### config.mk
export PLATFORM = asap7
export DESIGN_NAME = word_serializer
export DESIGN_NICKNAME = d
export VERILOG_FILES = /design/src/rtl/mm_accel_pkg.sv /design/src/rtl/word_mux.sv /design/src/rtl/word_serializer.sv
export SDC_FILE = /design/constraint.sdc
export NUM_CORES = 2
export LEC_CHECK = 0
export BUFFER_PORTS_ARGS = -buffer_cell BUFx2_ASAP7_75t_R
export CAP_MARGIN = 5
export CORE_MARGIN = 0.5
export CORE_UTILIZATION = 55
export CORNER = TC
export CTS_BUF_LIST = BUFx8_ASAP7_75t_R
export DETAILED_ROUTE_END_ITERATION = 10
export PLACE_DENSITY_LB_ADDON = 0.1
export REMOVE_ABC_BUFFERS = 1
export SLEW_MARGIN = 25
export SYNTH_ARGS = -nofsm -noshare
export SYNTH_HDL_FRONTEND = slang
export SYNTH_SLANG_ARGS = --single-unit
### constraint.sdc
# times in ps, capacitances in fF
create_clock -name clk -period 332 [get_ports clk]
set_input_delay 0 -clock clk [delete_from_list [all_inputs] [get_ports clk]]
set_output_delay 0 -clock clk [all_outputs]
set_load 0.5 [all_outputs]
### src/rtl/mm_accel_pkg.sv
// ============================================================================
// Module      : mm_accel_pkg
// Description : Shared types and default constants for the word serializer.
//               Holds the serializer state enum and the default word width
//               and vector depth.
// Revision    : 1.0 - initial release
// ============================================================================
`default_nettype none

package mm_accel_pkg;

    // Default number of bits per word
    localparam int DEFAULT_WIDTH = 32;
    // Default number of words per input vector
    localparam int DEFAULT_DEPTH = 32;

    // IDLE: waiting for a vector; SEND: emitting captured words
    typedef enum logic [0:0] {
        IDLE = 1'b0,
        SEND = 1'b1
    } state_t;

endpackage : mm_accel_pkg

`default_nettype wire

### src/rtl/word_mux.sv
// ============================================================================
// Module      : word_mux
// Description : Purely combinational word selector. Picks word i_sel out of a
//               packed vector in which word k occupies
//               bits [(k+1)*WIDTH-1 : k*WIDTH].
// Ports       : i_sel  - index of the word to select
//               i_data - packed DEPTH*WIDTH input vector
//               o_word - selected WIDTH-bit word
// Revision    : 1.0 - initial release
// ============================================================================
`default_nettype none

module word_mux #(
    parameter int WIDTH = 32,
    parameter int DEPTH = 32
) (
    input  logic [$clog2(DEPTH)-1:0] i_sel,
    input  logic [DEPTH*WIDTH-1:0]   i_data,
    output logic [WIDTH-1:0]         o_word
);

    // Unpack the flat vector so the select is a plain array index
    logic [WIDTH-1:0] w_words [DEPTH];

    genvar k;
    generate
        for (k = 0; k < DEPTH; k++) begin : g_unpack
            assign w_words[k] = i_data[k*WIDTH +: WIDTH];
        end
    endgenerate

    assign o_word = w_words[i_sel];

endmodule : word_mux

`default_nettype wire

### src/rtl/word_serializer.sv
// ============================================================================
// Module      : word_serializer
// Description : Accepts a packed vector of DEPTH words and emits the first
//               in_count words (0 means DEPTH) one per handshake on a
//               valid/ready output stream. One idle bubble separates vectors.
// Config      : define WORD_SERIALIZER_REVERSE_EN for descending emission
//               order (index count-1 down to 0); default is ascending.
// Ports       : clk       - clock, all state updates on rising edge
//               rst_n     - synchronous active-low reset
//               in_valid  - upstream offers a vector
//               in_ready  - block can accept a vector (IDLE)
//               in_data   - packed DEPTH*WIDTH vector
//               in_count  - number of words to emit, 0 means DEPTH
//               out_valid - out_data holds a word
//               out_ready - downstream accepts the word
//               out_data  - current word (0 outside SEND)
//               out_idx   - index of current word (0 outside SEND)
//               out_last  - current word is the final one of the vector
// Revision    : 1.0 - initial release
// ============================================================================
`default_nettype none

module word_serializer
    import mm_accel_pkg::*;
#(
    parameter int WIDTH = DEFAULT_WIDTH,
    parameter int DEPTH = DEFAULT_DEPTH
) (
    input  logic                     clk,
    input  logic                     rst_n,
    input  logic                     in_valid,
    output logic                     in_ready,
    input  logic [DEPTH*WIDTH-1:0]   in_data,
    input  logic [$clog2(DEPTH)-1:0] in_count,
    output logic                     out_valid,
    input  logic                     out_ready,
    output logic [WIDTH-1:0]         out_data,
    output logic [$clog2(DEPTH)-1:0] out_idx,
    output logic                     out_last
);

    localparam int SEL_W = $clog2(DEPTH);

    state_t                 r_state;
    logic                   r_in_ready;
    logic                   r_out_valid;
    logic [DEPTH*WIDTH-1:0] r_data;
    logic [SEL_W-1:0]       r_idx;

    logic [SEL_W-1:0]       w_start;
    logic [SEL_W-1:0]       w_end;
    logic [SEL_W-1:0]       w_next;
    logic                   w_at_end;
    logic [WIDTH-1:0]       w_word;

`ifdef WORD_SERIALIZER_REVERSE_EN
    // Descending: start at count-1 (count 0 wraps to DEPTH-1), finish at 0
    assign w_start = in_count - SEL_W'(1);
    assign w_end   = '0;
    assign w_next  = r_idx - SEL_W'(1);
`else
    // Ascending: start at 0, finish at count-1 (count 0 wraps to DEPTH-1)
    logic [SEL_W-1:0] r_cnt;

    assign w_start = '0;
    assign w_end   = r_cnt - SEL_W'(1);
    assign w_next  = r_idx + SEL_W'(1);
`endif

    assign w_at_end = (r_idx == w_end);

    word_mux #(
        .WIDTH (WIDTH),
        .DEPTH (DEPTH)
    ) u_word_mux (
        .i_sel  (r_idx),
        .i_data (r_data),
        .o_word (w_word)
    );

    always_ff @(posedge clk) begin
        if (!rst_n) begin
            r_state     <= IDLE;
            r_in_ready  <= 1'b1;
            r_out_valid <= 1'b0;
            r_data      <= '0;
            r_idx       <= '0;
`ifndef WORD_SERIALIZER_REVERSE_EN
            r_cnt       <= '0;
`endif
        end else begin
            case (r_state)
                IDLE: begin
                    if (in_valid) begin
                        r_data      <= in_data;
                        r_idx       <= w_start;
`ifndef WORD_SERIALIZER_REVERSE_EN
                        r_cnt       <= in_count;
`endif
                        r_state     <= SEND;
                        r_in_ready  <= 1'b0;
                        r_out_valid <= 1'b1;
                    end
                end
                SEND: begin
                    if (out_ready) begin
                        if (w_at_end) begin
                            // Index parks at 0 so out_idx reads 0 in IDLE
                            r_state     <= IDLE;
                            r_in_ready  <= 1'b1;
                            r_out_valid <= 1'b0;
                            r_idx       <= '0;
                        end else begin
                            r_idx <= w_next;
                        end
                    end
                end
                default: begin
                    r_state     <= IDLE;
                    r_in_ready  <= 1'b1;
                    r_out_valid <= 1'b0;
                    r_idx       <= '0;
                end
            endcase
        end
    end

    assign in_ready  = r_in_ready;
    assign out_valid = r_out_valid;
    assign out_idx   = r_idx;
    assign out_data  = (r_state == SEND) ? w_word : '0;
    assign out_last  = (r_state == SEND) && w_at_end;

endmodule : word_serializer

`default_nettype wire

==> metrics.md <==
| Metric | Value |
|---|---|
| R2R Setup Slk | -34 ps |
| Starting Density | ~55% |
| H-tree levels | 3 |
| Reg2reg start | r_state |
| Most used cell, CP | BUFx12f |
| Placed instance area | ~780 µm² |
| Max_slew headroom | ~15% |
| Most used flip-flop cell after synthesis | DFFHQNx1 |
| #FFs+latches synth | between 1000 and 1500 |
| CP peak stage delay | 83 ps |
| Final setup TNS | -5078 ps |
| Count of final setup violators | roughly 120 |
| RD Place Congestion | between 0.6 and 0.7 |
| Slowest cell on crit path | DFFHQNx3 |
| Area Overhead vs Synth | 47.0% |
| Critical Path RT | around 330 ps |
| Mean Syn Cell Area | 0.133 µm² |
| DRT antenna net count | 0 |
| Startpoint types | flip-flop |
| Via count | around 74000 |
| Clock Latency Late Sink | around 100 ps |
| FF-to-FF path depth | 6 |
| Yosys top cell by area | DFFHQNx1 |
| Hold Path Stages | 3 |
| Hold_sp | in_data[373] |
| Die height | 36.8 µm |
| Sequence of cells on the critical path | BUFx12f -> BUFx12f -> AND2x4 -> AO21x1 -> AO22x1 -> OAI22x1 -> AO32x1 -> BUFx2 |
| Synth top area share | a little over two fifths |
| Final Hold Viols | just over 800 |
| # diodes | 0 |
| Clock skew | 7.55 ps |
| Sink Count | 1037 |
| Initial DRC Count | roughly 2200 |
| DRC viols | 0 |
| FFs w/ async S/R, synth | 0% |
| Max Root-Sink Buffers | 3 |
| RSZ-0062 raised after global routing | yes |
| Post-route cell area | slightly above 1000 µm² |
| Critical path peak fanout | 45 |
| DP HPWL | between 10000 and 15000 µm |
| Total power | about 10000 µW |
| Final WL | 26100 µm |
| M3 wire len | approximately 12000 µm |
| Hold WS | -46.2 ps |
| First-pass GRT wire length | 32100 µm |
| Finished Layout Cells | 9520 |
| Clk pin slew, worst setup/hold paths | approximately 16 ps |
| Fraction of layout cells with a size suffix above 1 | a little over two thirds |
| Fin. max-slew vios | 0 |
| Port bufs | 1072 |
| Die width | around 37 µm |
| Crit path capture type | primary output |
| Syn Inst Count | roughly 5300 |
| Final worst slack | -131 ps |
| GRT Overall Usage | 19.0% |
| TritonRoute pass-1 iters | 5 |
| Max-cap violation count | 0 |
| Sequential share of the synthesized area | between 40% and 50% |
| End of the worst hold path | r_data[373] |
| Post-layout minimum cycle time | 463 ps |
| TritonCTS Buffers | between 100 and 150 |
| Critical path class | reg2out |
| Grt total ovfl | 0 |
| Mapped Area | approximately 700 µm² |
| Final core occ | between 80 and 90% |
| CTS root buf | BUFx8 |
| Routed length on M4 | ~4500 µm |
| Largest net degree at the start of global routing | 163 |
| Hold Crit Class | in2reg |
| IO Count | 1073 |
| PwrDens | 9770 nW/µm² |
| Wl on M2 | around 7400 µm |
| Dpl cells | around 6400 |
| Synth warnings | 1 |
| Vias/cell | about 7.7 |
| Nets@finish | between 10000 and 15000 |
| Die footprint | ~1400 µm² |
| Synth top area cells | DFFHQNx1 43%, OA211x2 23%, NAND2x1 13% |
| TritonCTS clock tree | built |
| Reg2reg end | r_data[800] |
| Number of global-route vias before repair | roughly 57000 |
| Run status | finished with violations |
| Violated checks | negative hold slack, negative setup slack |
| Highest clock rate | approximately 2200 MHz |
| Worst Max-Slew Pin Slew | roughly 270 ps |
| Yosys cell types | 33 |
| LEAKAGE | between 0.9 and 1 µW |
| WP data arrival | between 400 and 500 ps |
| Commonest non-fill, non-tap cell in the layout | BUFx2 |
| Worst vdd ir | approximately 0.0046 V |
| Routed length per instance | between 2 and 3 µm |
| Most frequent cells in the layout | 3965 x BUFx2, 1372 x OA211x2, 1033 x DFFHQNx1, 1027 x NAND2x1, 371 x INVx1 |
| Row count | between 100 and 150 |
| Tcrit/Tclk final | 139% |
| Area of the core | around 1300 µm² |
-- power breakdown --
part / switching [µW] / total (µW) / internal (µW)
combinational: 1100 / 2690 / 1580
sequential: 203 / 4270 / 4070
clock: 1420 / 3160 / 1750
-- layout make-up --
cell class / count / area (µm²)
Multi-Input combinational cell: 3372 / 348
Clock buffer: 169 / 29.6
Clock inverter: 52 / 2.78
Timing Repair Buffer: 4221 / 328
Fill cell: 4812 / 237
Sequential cell: 1037 / 302
Inverter: 338 / 15.0
Tap cell: 331 / 9.65
-- synthesized netlist by cell type (2+ instances only) --
master       n
AND2x2     190
AND3x1       3
AND4x1       7
AO21x1     184
AO221x1     40
AO22x1      40
AO32x1      32
AOI22x1     12
BUFx2      495
BUFx3       28
BUFx4f       7
BUFx6f       6
DFFHQNx1  1037
INVx1      335
INVx2        2
NAND2x1   1032
NOR2x1       2
OA211x2   1372
OA21x2       2
OA33x2      52
OAI21x1      3
OAI22x1     20
OR2x2      331
OR3x1       13
OR5x1       24
XNOR2x2      7
XOR2x2       2
-- per-stage QoR --
step / hold slack, ps / setup slack [ps]
global placement: 35.6 / -10.4
finish: -46.2 / -131
global route: -54.3 / -137
CTS: -79.7 / -118
detailed placement: 35.8 / -12.5
floorplan: 2.05 / -5593
-- per-layer routing --
layer	share of wire (%)	up-vias	track usage, %
M1	-	26297	-
M2	29	37920	43.2
M3	48	7860	36.8
M4	17	1511	7.78
M5	6.1	38	5.82
M6	0.11	10	0
M7	0.096	-	0
-- worst max-delay path, delay by kind of cell, from the launching register on --
family,cells,cell delay (ps)
and+or+nand+nor,1,37
DFF,1,83
buffers and inverters,3,79
AOI/OAI and AO/OA,4,124
-- registers in the layout, indices dropped and copies added (netlist names) --
register and flops:
out_valid 1, r_cnt 5, in_ready 1, r_data 1024
r_state 1, out_idx 5
-- worst max-delay path by stage --
stage,endpoint,cells after the start,startpoint
2_1_floorplan,out_idx[3],2,r_state
3_3_place_gp,out_data[19],8,out_idx[1]
5_1_grt,out_data[8],8,out_idx[0]
3_5_place_dp,out_data[19],8,out_idx[1]
6_report,out_data[0],8,out_idx[0]
4_1_cts,out_data[9],8,out_idx[0]
-- logic make-up after synthesis --
| kind of cell | after synthesis | synth area share (%) |
|---|---|---|
| simple gates | 1605 | 20.1 |
| buf+inv | 875 | 7.86 |
| compound gates | 1758 | 28.9 |
| flops | 1037 | 42.9 |
| xor+xnor | 9 | 0.205 |
-- repair_timing --
| action | in CTS | in global routing |
|---|---|---|
| endpoints found under the hold margin | 1037 | 1037 |
| hold buffers | 1317 | 1587 |
| endpoints found under the setup margin | 33 | 34 |
| pin swaps | 13 | 30 |
| gates resized for setup | 47 | 109 |
| gates cloned | 2 | 16 |
| setup buffers | 5 | 21 |
(Power assumes the default switching activity.)
